[src/rtl/agu_pair_gen_k2_if.sv]
// rtl/agu_pair_gen_k2_if.sv - control and pair bus between the k2 AGU and its consumer
// inv_mode exists only when AGU_INTT_EN is defined.
interface agu_pair_gen_k2_if #(
  parameter int D_WIDTH = 32
);
  logic               start;
  logic               stall;
`ifdef AGU_INTT_EN
  logic               inv_mode;
`endif
  logic [D_WIDTH-1:0] Order_0;
  logic [D_WIDTH-1:0] Order_1;
  logic [D_WIDTH-1:0] l;
  logic               r_enable_k2;
  logic               AGU_done_k2;
  logic               busy;

`ifdef AGU_INTT_EN
  modport master (
    input  start, stall, inv_mode,
    output Order_0, Order_1, l, r_enable_k2, AGU_done_k2, busy
  );
  modport slave (
    output start, stall, inv_mode,
    input  Order_0, Order_1, l, r_enable_k2, AGU_done_k2, busy
  );
`else
  modport master (
    input  start, stall,
    output Order_0, Order_1, l, r_enable_k2, AGU_done_k2, busy
  );
  modport slave (
    output start, stall,
    input  Order_0, Order_1, l, r_enable_k2, AGU_done_k2, busy
  );
`endif
endinterface

[src/rtl/agu_pair_gen_k2.sv]
// rtl/agu_pair_gen_k2.sv - NTT butterfly index-pair generator feeding the k2 order translator
// AGU_INTT_EN adds inv_mode (reverse stage order); undefined gives forward order only.
module agu_pair_gen_k2 #(
  parameter int D_WIDTH  = 32,
  parameter int DEGREE_W = 16,
  parameter int STAGES   = 16
) (
  input  logic              clk,
  input  logic              rst,
  agu_pair_gen_k2_if.master bus
);

  localparam logic [DEGREE_W-1:0] ONE    = DEGREE_W'(1);
  localparam logic [DEGREE_W-1:0] DW_M1  = DEGREE_W'(DEGREE_W - 1);
  localparam logic [DEGREE_W-1:0] S_LAST = DEGREE_W'(STAGES - 1);
  localparam logic [DEGREE_W-1:0] J_LAST = DEGREE_W'((1 << (DEGREE_W - 1)) - 1);

  typedef enum logic {IDLE, RUN} state_t;

  state_t              state, state_nx;
  logic [DEGREE_W-1:0] s_q, s_nx;
  logic [DEGREE_W-1:0] j_q, j_nx;
  logic                inv_q;
  logic                issue, last_j, last_s;

  logic [DEGREE_W-1:0] shamt, half, lo, hi, pair0, pair1;
  logic [D_WIDTH-1:0]  o0_d, o1_d, l_d;
  logic                en_d, done_d;

`ifdef AGU_INTT_EN
  logic inv_nx;
`else
  assign inv_q = 1'b0;
`endif

  assign issue  = (state == RUN) && !bus.stall;
  assign last_j = (j_q == J_LAST);
  assign last_s = inv_q ? (s_q == '0) : (s_q == S_LAST);

  always_ff @(posedge clk) begin
    if (rst) begin
      state           <= IDLE;
      s_q             <= '0;
      j_q             <= '0;
`ifdef AGU_INTT_EN
      inv_q           <= 1'b0;
`endif
      bus.Order_0     <= '0;
      bus.Order_1     <= '0;
      bus.l           <= '0;
      bus.r_enable_k2 <= 1'b0;
      bus.AGU_done_k2 <= 1'b0;
    end else begin
      state           <= state_nx;
      s_q             <= s_nx;
      j_q             <= j_nx;
`ifdef AGU_INTT_EN
      inv_q           <= inv_nx;
`endif
      bus.Order_0     <= o0_d;
      bus.Order_1     <= o1_d;
      bus.l           <= l_d;
      bus.r_enable_k2 <= en_d;
      bus.AGU_done_k2 <= done_d;
    end
  end

  always_comb begin
    state_nx = state;
    s_nx     = s_q;
    j_nx     = j_q;
`ifdef AGU_INTT_EN
    inv_nx   = inv_q;
`endif
    case (state)
      IDLE: begin
        if (bus.start) begin
          state_nx = RUN;
          j_nx     = '0;
`ifdef AGU_INTT_EN
          inv_nx   = bus.inv_mode;
          s_nx     = bus.inv_mode ? S_LAST : '0;
`else
          s_nx     = '0;
`endif
        end
      end
      RUN: begin
        if (issue) begin
          if (last_j) begin
            j_nx = '0;
            if (last_s) state_nx = IDLE;
            else        s_nx = inv_q ? (s_q - ONE) : (s_q + ONE);
          end else begin
            j_nx = j_q + ONE;
          end
        end
      end
      default: state_nx = IDLE;
    endcase
  end

  // Group index shifted up one extra bit leaves room for the upper half of each butterfly.
  always_comb begin
    shamt  = DW_M1 - s_q;
    half   = ONE << shamt;
    lo     = j_q & (half - ONE);
    hi     = (j_q >> shamt) << (shamt + ONE);
    pair0  = hi | lo;
    pair1  = pair0 + half;
    o0_d   = '0;
    o1_d   = '0;
    l_d    = '0;
    en_d   = 1'b0;
    done_d = 1'b0;
    if (issue) begin
      o0_d   = D_WIDTH'(pair0);
      o1_d   = D_WIDTH'(pair1);
      l_d    = D_WIDTH'(s_q);
      en_d   = 1'b1;
      done_d = last_j && last_s;
    end
  end

  assign bus.busy = (state == RUN);

endmodule
[src/flat_wrapper.sv]
// flat-port wrapper written by rule: the top's interface ports become plain ports
module agu_pair_gen_k2_flat 
#(
  parameter int D_WIDTH  = 32,
  parameter int DEGREE_W = 16,
  parameter int STAGES   = 16
)
  (clk, rst, bus_start, bus_stall, bus_Order_0, bus_Order_1, bus_l, bus_r_enable_k2, bus_AGU_done_k2, bus_busy);
  agu_pair_gen_k2_if #(.D_WIDTH(D_WIDTH)) bus_i ();
  input  logic clk;
  input  logic rst;
  input wire logic [$bits(bus_i.start)-1:0] bus_start;
  input wire logic [$bits(bus_i.stall)-1:0] bus_stall;
  output wire logic [$bits(bus_i.Order_0)-1:0] bus_Order_0;
  output wire logic [$bits(bus_i.Order_1)-1:0] bus_Order_1;
  output wire logic [$bits(bus_i.l)-1:0] bus_l;
  output wire logic [$bits(bus_i.r_enable_k2)-1:0] bus_r_enable_k2;
  output wire logic [$bits(bus_i.AGU_done_k2)-1:0] bus_AGU_done_k2;
  output wire logic [$bits(bus_i.busy)-1:0] bus_busy;
  assign bus_i.start = bus_start;
  assign bus_i.stall = bus_stall;
  assign bus_Order_0 = bus_i.Order_0;
  assign bus_Order_1 = bus_i.Order_1;
  assign bus_l = bus_i.l;
  assign bus_r_enable_k2 = bus_i.r_enable_k2;
  assign bus_AGU_done_k2 = bus_i.AGU_done_k2;
  assign bus_busy = bus_i.busy;
  agu_pair_gen_k2 #(.D_WIDTH(D_WIDTH), .DEGREE_W(DEGREE_W), .STAGES(STAGES)) u_core (.clk(clk), .rst(rst), .bus(bus_i));
endmodule
[config.mk]
export PLATFORM = asap7
export DESIGN_NAME = agu_pair_gen_k2_flat
export DESIGN_NICKNAME = d
export VERILOG_FILES = /design/src/rtl/agu_pair_gen_k2_if.sv /design/src/rtl/agu_pair_gen_k2.sv /design/src/flat_wrapper.sv
export SDC_FILE = /design/constraint.sdc
export NUM_CORES = 1
export LEC_CHECK = 0
export ABC_CLOCK_PERIOD_IN_PS = 320
export CORE_AREA = 1 1 13.4 13.6
export CORNER = BC
export DETAILED_ROUTE_END_ITERATION = 10
export DIE_AREA = 0 0 14.4 14.6
export DONT_BUFFER_PORTS = 1
export GPL_ROUTABILITY_DRIVEN = 0
export GPL_TIMING_DRIVEN = 0
export HOLD_SLACK_MARGIN = 5.0
export PLACE_DENSITY = 0.77
export RECOVER_POWER = 100
export SYNTH_ARGS = -nofsm -noshare
export SYNTH_HDL_FRONTEND = slang
export SYNTH_SLANG_ARGS = --single-unit
export TNS_END_PERCENT = 100
[constraint.sdc]
# times in ps, capacitances in fF
create_clock -name clk -period 320 [get_ports clk]
set_clock_uncertainty 20 [all_clocks]
set_input_delay 64 -clock clk [delete_from_list [all_inputs] [get_ports clk]]
set_output_delay 64 -clock clk [all_outputs]
set_load 1 [all_outputs]
==> metrics.txt, run 1 <==
Avg Vias per Cell=7.76; slew margin rel.=0.842; Final Cycle Share=0.991; largest cells by area after synthesis=DFFHQNx1, BUFx2, AO21x1; share of cells above drive strength 1=0.419; Final WS setup=2.91 ps; CTS tree=built; Top FF cell, synth=DFFHQNx1; Mean Syn Cell Area=0.115 um^2; LEAKAGE=73.4 nW; core area=154 um^2; nets@finish=853; P&R area growth vs syn=12.3%; Gate Count Post-Synth=753; register area share after synthesis=0.280; Die Width=14.4 um; Worst setup startpoint=u_core.j_q[0]$_SDFFE_PP0P_; FFs w/ async S/R, synth=0; drt pass-1 iters=4; die footprint=210 um^2; Data arrival, critical path=339 ps; Worst EP required=342 ps; max cap viols=0; RR Startpoint=u_core.j_q[0]$_SDFFE_PP0P_; Starting Density=0.563; io pins=103; crit-path max FO=6; remaining antenna violation count=0; pwr dens=7120 mW/mm^2; number of global-route vias before repair=6,532; Seq cells post-synth=83; # diodes=0; worst hold endpoint=u_core.j_q[7]$_SDFFE_PP0P_; drt wl/cell=2.27 um; Yosys top cell by area=DFFHQNx1; R2R depth=10; fin util=0.632; RSZ-0062 raised after global routing=true; detailed placement HPWL=1680 um; Synth Cell Area=86.5 um^2; DRC Markers=0; port bufs=0; Fin. Hold Viols=0; clk sink count=83; First DRT Iteration DRCs=148; Worst VDD drop=0.00270 V; dpl ws=-46.1 ps; RR Endpoint=u_core.s_q[15]$_SDFFE_PP0P_; die height=14.6 um; GRT overflow=0; first-pass GRT wire length=3260 um; Startpoint Class=register; crit path kind=register to register; DRT Wirelength=2150 um; Bufs on Longest Clock Path=2; Tightest Pin Transition=50.5 ps; row count=46; clk slew on worst S/H paths=21 ps; Yosys warnings=1; status=finished clean; hold wc startpoint=rst; vias=7,337; Num CTS Buffers=9; H-tree depth=3; largest net degree at the start of global routing=14; clk root buf=BUFx4; hold_ws=8.32 ps; minimum clock period=317 ps; Slew Viols, Final=0; final setup fails=0; hold path depth=2; Netlist cell types=40; Max Freq=3150 MHz; worst skew pair latency=50 ps; r2r setup slk=3 ps; hold crit path type=input port to register; CP endpoint kind=register; area share of the largest cell type after synthesis=0.280; total track usage=0.121; Setup TNS=0 ps
[synth_stat cells (11+ instances only)]
cell type and number:
OR2x2 13, AND2x2 47, AND3x1 48, OR4x1 13
NOR2x1 32, BUFx2 99, INVx1 78, OR3x1 35
OAI21x1 25, OA211x2 41, NAND2x1 34, OA21x2 47
AO21x1 65, DFFHQNx1 83, AOI21x1 11
[sequential cells by signal (all words and copies together), names as in the netlist]
register                count
u_core.bus.Order_0         16
u_core.bus.Order_1         16
u_core.bus.l               16
u_core.j_q                 16
u_core.s_q                 16
u_core.bus.AGU_done_k2      1
u_core.bus.busy             1
u_core.bus.r_enable_k2      1
[critical path, stage by stage, from the launching register on]
cell      delay, ps
DFFHQNx2         45
OR4x1            30
OR5x1            27
BUFx3            17
OR4x1            27
OA21x2           21
OR3x2            29
OR3x2            27
OR3x1            25
XOR2x2           26
AND2x4           13
[area by class of cell]
cell class              instances  area [um^2]
tie cells                      48         2.10
well taps                      92         2.68
inverters                      78         3.44
repair buffers                 38         3.41
plain buffers                 102         7.70
clock buffers                  12         1.46
fillers                       835         56.5
multi-input cells             489         51.7
flip-flops and latches         83         24.4
clock inverters                 3        0.248
[cells in the final DEF (no fill, tap or decap), types with 33 or more instances in the layout]
cell and n:
AO21x1 64, OA211x2 41, BUFx3 42, AND3x1 45, NAND2x1 33, OA21x2 47, TIELOx1 48, INVx1 76
AND2x2 47, DFFHQNx1 71, BUFx2 95
[layer usage]
layer,global-route usage,vias up,share of wire,wire length [um]
M5,0.0482,0,0.052,111
M2,0.249,3768,0.32,694
M1,-,2732,-,-
M7,0,-,0,0
M3,0.249,686,0.48,1030
M4,0.0415,151,0.14,310
M6,0,0,0,0
[worst max path at each step]
| stage | cells past startpoint | end |
|---|---|---|
| 6_report | 10 | u_core.s_q[15]$_SDFFE_PP0P_ |
| 5_1_grt | 12 | u_core.bus.Order_1[4]$_SDFF_PP0_ |
| 4_1_cts | 11 | u_core.bus.Order_1[13]$_SDFF_PP0_ |
| 3_5_place_dp | 10 | u_core.s_q[15]$_SDFFE_PP0P_ |
| 3_3_place_gp | 10 | u_core.s_q[15]$_SDFFE_PP0P_ |
| 2_1_floorplan | 10 | u_core.s_q[15]$_SDFFE_PP0P_ |
[timing repair]
action,CTS,global route
pin swaps,10,10
endpoints found under the setup margin,18,16
setup buffers,16,21
gates resized for setup,16,17
hold buffers,0,1
hold endpoints to repair,0,1
[report_power, final]
part	switching, mW	total, mW	internal [mW]
logic	0.0254	0.0446	0.0192
registers	0.000365	0.390	0.390
clock network	0.138	0.256	0.119
[metrics by stage]
stage / cells / area, um^2 / total power [mW]
2_1_floorplan: 800 / 88.6 / 0.444
3_3_place_gp: 892 / 91.3 / 0.447
3_5_place_dp: 892 / 91.3 / 0.448
4_1_cts: 923 / 94.8 / 0.692
5_1_grt: 945 / 97.1 / 0.706
6_report: 945 / 97.1 / 0.691
[logic make-up (layout without fill, tap and decap cells)]
family | Yosys count | after routing | share of synthesized area
other cells | 1 | 48 | 0.000506
xor+xnor | 8 | 8 | 0.0148
flops | 83 | 83 | 0.280
buf+inv | 180 | 233 | 0.126
simple gates | 236 | 236 | 0.246
compound gates | 245 | 245 | 0.333
Note: power is estimated with default switching activity, not from simulation.
==> run 2: changes to the inputs <==
ABC_CLOCK_PERIOD_IN_PS = 300   (was 320)
CORE_AREA = 0.8 0.8 12.6 12.8   (was 1 1 13.4 13.6)
CTS_BUF_LIST = BUFx16f_ASAP7_75t_R   (was unset)
DIE_AREA = 0 0 13.4 13.6   (was 0 0 14.4 14.6)
PLACE_DENSITY = 0.81   (was 0.77)
clock period = 300 ps   (was 320 ps; I/O delays follow)
==> run 2 against run 1 <==
  * The flow now finishes with violations (setup timing)
  * Combinational power grew 6.3%
  * First-iteration DRC count rose by 13%
  * Routed wire length rose by 3.6%
  * Count of clock-buffer cells in the layout shrank 2
  * Core utilization increased by 9.3 points
  * Register-to-register slack got worse by 20 ps
  * Critical path depth increased by 1
  * Sequential power is 7.9% higher
  * Clock power is 95% higher
  * Highest routed layer is now M6
==> metrics.txt, run 2 (synthesis gave the netlist of run 1 again) <==
crit-path max FO=7 (+1); hold path depth=2 (unchanged); share of cells above drive strength 1=0.442 (+0.0239); Critical Path Slowest Stage Cell=DFFHQNx2; Final WS setup=-16.7 ps (-19.6 ps); wl on M2=679 um (-2.2%); Avg Vias per Cell=7.97 (+2.6%); register share of total power=0.435 (-0.129); clock network power share=0.516 (+0.145); remaining antenna violation count=0 (unchanged); GRT overflow=0 (unchanged); most frequent cells in the layout=BUFx2, INVx1, DFFHQNx1, AO21x1, BUFx3; detailed placement HPWL=1640 um (-1.9%); routed wl M3=1070 um (+3.6%); Num CTS Buffers=9 (unchanged); CP bufs+invs=2 (+1); die footprint=182 um^2 (-13%); drt wl/cell=2.33 um (+2.4%); First DRT Iteration DRCs=167 (+13%); total track usage=0.147 (+0.0260); row count=44 (-4.3%); Fin. Hold Viols=0 (unchanged); io pins=103 (unchanged); Switching Fraction=0.222 (-0.0141); dpl ws=-66.6 ps (-20.5 ps); hold crit path type=input port to register; final setup fails=21 (+21); H-tree depth=3 (unchanged); Max Freq=3160 MHz (+0.11%); DRT Wirelength=2230 um (+3.6%); Startpoint Class=register; CTS tree=built; first-pass GRT wire length=3320 um (+2.1%); Data arrival, critical path=331 ps (-9 ps); P&R area growth vs syn=17.3%; minimum clock period=317 ps (-0.357 ps); sw power=0.215 mW (+32%); DRC Markers=0 (unchanged); CP endpoint kind=register; clk sink count=83 (unchanged); CP Cell Sequence=OR4x1 -> OR3x1 -> BUFx6f -> NAND2x2 -> BUFx6f -> AOI221x1 -> OA211x2 -> OR3x1 -> OA31x2 -> AO21x1 -> AO21x1; max incr delay on CP=48 ps (+4 ps); failing checks=setup timing; clk slew on worst S/H paths=12 ps (-9 ps); Worst EP required=314 ps (-28 ps); clk root buf=BUFx16f; drt pass-1 iters=4 (unchanged); # diodes=0 (unchanged); power share of the combinational group=0.049 (-0.016); LEAKAGE=79.5 nW (+8.4%); Worst VDD drop=0.00406 V (+50%); pwr dens=9550 mW/mm^2 (+34%); Tightest Pin Transition=48.7 ps (-1.81 ps); fin util=0.725 (+0.0927); nets@finish=867 (+1.6%); Layout fillers=731 (-12%); crit path kind=register to register; core area=140 um^2 (-8.9%); die height=13.6 um (-6.8%); number of global-route vias before repair=6,705 (+2.6%); Die Width=13.4 um (-6.9%); port bufs=0 (unchanged); worst skew pair latency=40 ps (-10 ps); Starting Density=0.618 (+0.0553); status=finished with violations; commonest non-fill, non-tap cell in the layout=BUFx2; max cap viols=0 (unchanged); largest net degree at the start of global routing=15 (+1); CP top delay family=compound AO/OA/AOI/OAI gates; CP Depth=11 (+1); RSZ-0062 raised after global routing=true; Bufs on Longest Clock Path=2 (unchanged); Setup TNS=-142 ps (-142 ps); Final Cycle Share=1.06 (+0.0649); hold_ws=16.1 ps (+7.83 ps); P_int=0.753 mW (+43%); Slew Viols, Final=0 (unchanged); M4 wire len=344 um (+11%); vias=7,616 (+3.8%); slew margin rel.=0.848 (+0.00566); R2R depth=11 (+1)
## run 2: what timing repair did
item | 4_1_cts | 5_1_grt
setup buffers | 38 | 17
setup endpoints to repair | 33 | 27
hold endpoints to repair | 0 | 0
gates cloned | 1 | 0
hold buffers | 0 | 0
pin swaps | 20 | 31
resized for setup | 32 | 13
## run 2: final timing paths
kind / startpoint / end / slack [ps]
min reg2reg: u_core.s_q[10]$_SDFFE_PP0P_ / u_core.s_q[10]$_SDFFE_PP0P_ / 32
min: bus_start / u_core.bus.busy$_SDFF_PP0_ / 16
max reg2reg: u_core.s_q[8]$_SDFFE_PP0P_ / u_core.bus.Order_1[14]$_SDFF_PP0_ / -17
max: u_core.s_q[8]$_SDFFE_PP0P_ / u_core.bus.Order_1[14]$_SDFF_PP0_ / -17
## run 2: routing by layer
metal / part of all wire / vias up / track usage
M7: 0 / - / 0
M6: 0.00090 / 0 / 0
M5: 0.058 / 8 / 0.0572
M4: 0.15 / 157 / 0.0563
M3: 0.48 / 795 / 0.305
M2: 0.31 / 3895 / 0.297
M1: - / 2761 / -
## run 2: per-stage QoR
| stage | cells | cell area, um^2 | power, mW |
|---|---|---|---|
| 2_1_floorplan | 800 | 89.0 | 0.474 |
| 3_3_place_gp | 888 | 91.6 | 0.477 |
| 3_5_place_dp | 888 | 91.6 | 0.478 |
| 4_1_cts | 943 | 99.8 | 0.970 |
| 5_1_grt | 956 | 101 | 0.985 |
| 6_report | 956 | 101 | 0.968 |
## run 2: cell type report
type	instances	area, um^2	area share
multi-input cells	489	52.2	0.515
flip-flops and latches	83	24.4	0.241
plain buffers	99	7.81	0.0771
repair buffers	55	5.15	0.0508
inverters	78	3.47	0.0342
clock buffers	10	3.21	0.0316
well taps	88	2.57	0.0253
tie cells	48	2.10	0.0207
clock inverters	6	0.452	0.00446
## run 2: power by group through the flow
stage | sequential (mW) | combinational (mW) | clock [mW]
finish | 0.421 | 0.0474 | 0.499
global route | 0.421 | 0.0501 | 0.514
global placement | 0.433 | 0.0442 | 0
detailed placement | 0.433 | 0.0446 | 0
floorplan | 0.433 | 0.0408 | 0
CTS | 0.422 | 0.0462 | 0.502
==> run 3: changes to the inputs <==
ABC_CLOCK_PERIOD_IN_PS = 310   (was 300)
clock period = 310 ps   (was 300 ps; I/O delays follow)
==> run 3 against run 2 <==
  * The flow still finishes with violations (setup timing)
  * Count of clock-buffer cells in the layout is 1 lower
  * Total power is 6.2% lower
  * Largest power group unchanged
  * Combinational power is 3% lower
  * Via count is 2.4% lower
  * Largest cell class unchanged
==> metrics.txt, run 3 (synthesis gave the netlist of run 1 again) <==
Final WS setup=-4.17 ps (+12.6 ps); Slew Viols, Final=0 (unchanged); DRC Markers=0 (unchanged); status=finished with violations; Tot Pwr=0.908 mW (-6.2%); hold wc startpoint=bus_start; worst hold endpoint=u_core.bus.busy$_SDFF_PP0_; drt wl/cell=2.26 um (-2.8%); RR Endpoint=u_core.bus.Order_1[4]$_SDFF_PP0_; Bufs on Longest Clock Path=2 (unchanged); io pins=103 (unchanged); worst skew pair latency=39 ps (about the same); dpl ws=-57.6 ps (+9.02 ps); register share of total power=0.450 (+0.015); Die Width=13.4 um (unchanged); row count=44 (unchanged); port bufs=0 (unchanged); Startpoint Class=register; clock network power share=0.500 (-0.016); Tightest Pin Transition=70.8 ps (+22.1 ps); nets@finish=853 (-1.6%); Post-CTS Hold Fix Bufs=0 (unchanged); detailed placement HPWL=1620 um (-1.6%); number of global-route vias before repair=6,578 (-1.9%); drt pass-1 iters=4 (unchanged); # diodes=0 (unchanged); die footprint=182 um^2 (unchanged); hold crit path type=input port to register; Avg Vias per Cell=7.89 (-0.94%); RR Startpoint=u_core.s_q[14]$_SDFFE_PP0P_; commonest non-fill, non-tap cell in the layout=BUFx2; max cap viols=0 (unchanged); total track usage=0.143 (-0.00421); Num CTS Buffers=9 (unchanged); Starting Density=0.618 (unchanged); r2r setup slk=-4 ps (+13 ps); minimum clock period=314 ps (-2.56 ps); Fin. Hold Viols=0 (unchanged); slew margin rel.=0.779 (-0.0691); share of cells above drive strength 1=0.426 (-0.0162); DRT Wirelength=2130 um (-4.2%); remaining antenna violation count=0 (unchanged); Switching Fraction=0.227 (+0.00438); First DRT Iteration DRCs=182 (+9.0%); P_int=0.702 mW (-6.8%); core area=140 um^2 (unchanged); M4 wire len=328 um (-4.7%); Worst VDD drop=0.00380 V (-6.4%); die height=13.6 um (unchanged); most frequent cells in the layout=BUFx2, INVx1, DFFHQNx1, AO21x1, TIELOx1; Data arrival, critical path=323 ps (-8 ps); final setup fails=5 (-76%); sw power=0.206 mW (-4.4%); Worst EP required=318 ps (+5 ps); LEAKAGE=75.7 nW (-4.8%); CTS tree=built; failing checks=setup timing; hold path depth=2 (unchanged); crit path kind=register to register; first-pass GRT wire length=3250 um (-2.2%); Max Freq=3180 MHz (+0.81%); P&R area growth vs syn=14.5%; CP endpoint kind=register; max layer used=M7; R2R depth=12 (+1); H-tree depth=3 (unchanged); clk slew on worst S/H paths=9 ps (-2 ps); wl on M2=667 um (-1.8%); RSZ-0062 raised after global routing=true; GRT overflow=0 (unchanged); pwr dens=9170 mW/mm^2 (-4.0%); power share of the combinational group=0.051 (+0.002); Final Cycle Share=1.01 (-0.0423); clk sink count=83 (unchanged); largest net degree at the start of global routing=15 (unchanged); crit-path max FO=9 (+2); vias=7,434 (-2.4%); routed wl M3=1020 um (-4.6%); clk root buf=BUFx16f
[run 3: cell types whose count changed in the layout (fill, tap and decap cells not counted), sizes merged]
cell,change
BUF,-15
INV,+1
[run 3: power by group through the flow]
stage                     logic (mW)  registers, mW  clock network (mW)
final                         0.0459          0.408               0.454
after global routing          0.0487          0.407               0.469
after CTS                     0.0452          0.408               0.456
after detailed placement      0.0430          0.419                   0
after global placement        0.0428          0.419                   0
after floorplan               0.0395          0.419                   0
[run 3: stage by stage]
| step | instances | instance area [um^2] | utilization | hold WS, ps | setup TNS (ps) |
|---|---|---|---|---|---|
| finish | 942 | 99.0 | 0.708 | 17.8 | -9.50 |
| global route | 942 | 99.0 | 0.708 | 17.5 | -29.2 |
| CTS | 927 | 97.4 | 0.696 | 17.1 | -2.45 |
| detailed placement | 888 | 91.3 | 0.653 | 24.6 | -387 |
| global placement | 888 | 91.3 | 0.653 | 24.7 | -341 |
| floorplan | 800 | 88.8 | - | 22.0 | -51.5 |
[run 3: routing by layer]
layer  global-route usage  vias to the layer above
M3                  0.296                      811
M2                  0.302                     3739
M4                 0.0475                      145
M6                      0                        2
M1                      -                     2733
M7                0.00226                        -
M5                 0.0467                        4
[run 3: final cells by class]
type / count / area (um^2)
Multi-Input combinational cell: 489 / 51.9
Timing Repair Buffer: 38 / 3.35
Inverter: 78 / 3.46
Tie cell: 48 / 2.10
Fill cell: 737 / 40.9
Clock buffer: 9 / 2.89
Sequential cell: 83 / 24.4
Tap cell: 88 / 2.57
Buffer: 102 / 7.80
Clock inverter: 7 / 0.539
[run 3: worst max-delay path by stage]
stage	startpoint	end	slack [ps]
2_1_floorplan	u_core.j_q[0]$_SDFFE_PP0P_	u_core.s_q[15]$_SDFFE_PP0P_	-36
3_3_place_gp	u_core.j_q[0]$_SDFFE_PP0P_	u_core.s_q[15]$_SDFFE_PP0P_	-54
3_5_place_dp	u_core.j_q[1]$_SDFFE_PP0P_	u_core.s_q[15]$_SDFFE_PP0P_	-58
4_1_cts	u_core.s_q[8]$_SDFFE_PP0P_	u_core.bus.Order_1[4]$_SDFF_PP0_	-2
5_1_grt	u_core.s_q[14]$_SDFFE_PP0P_	u_core.bus.Order_1[13]$_SDFF_PP0_	-6
6_report	u_core.s_q[14]$_SDFFE_PP0P_	u_core.bus.Order_1[4]$_SDFF_PP0_	-4
[run 3: what timing repair did]
action	in CTS	in global routing
gates resized for setup	22	15
setup endpoints to repair	30	17
setup buffers	23	15
cloned	0	0
pin swaps	18	14
hold endpoints to repair	0	0
[run 3: worst max-delay path, cell delays in order, from the launching register on]
cell	delay [ps]
DFFHQNx2	50
OR4x1	34
OR3x1	25
BUFx6f	17
NAND2x2	12
BUFx6f	15
OA211x2	24
OR3x2	19
AO211x2	24
AND3x1	18
OA211x2	20
BUFx3	13
AO21x1	11
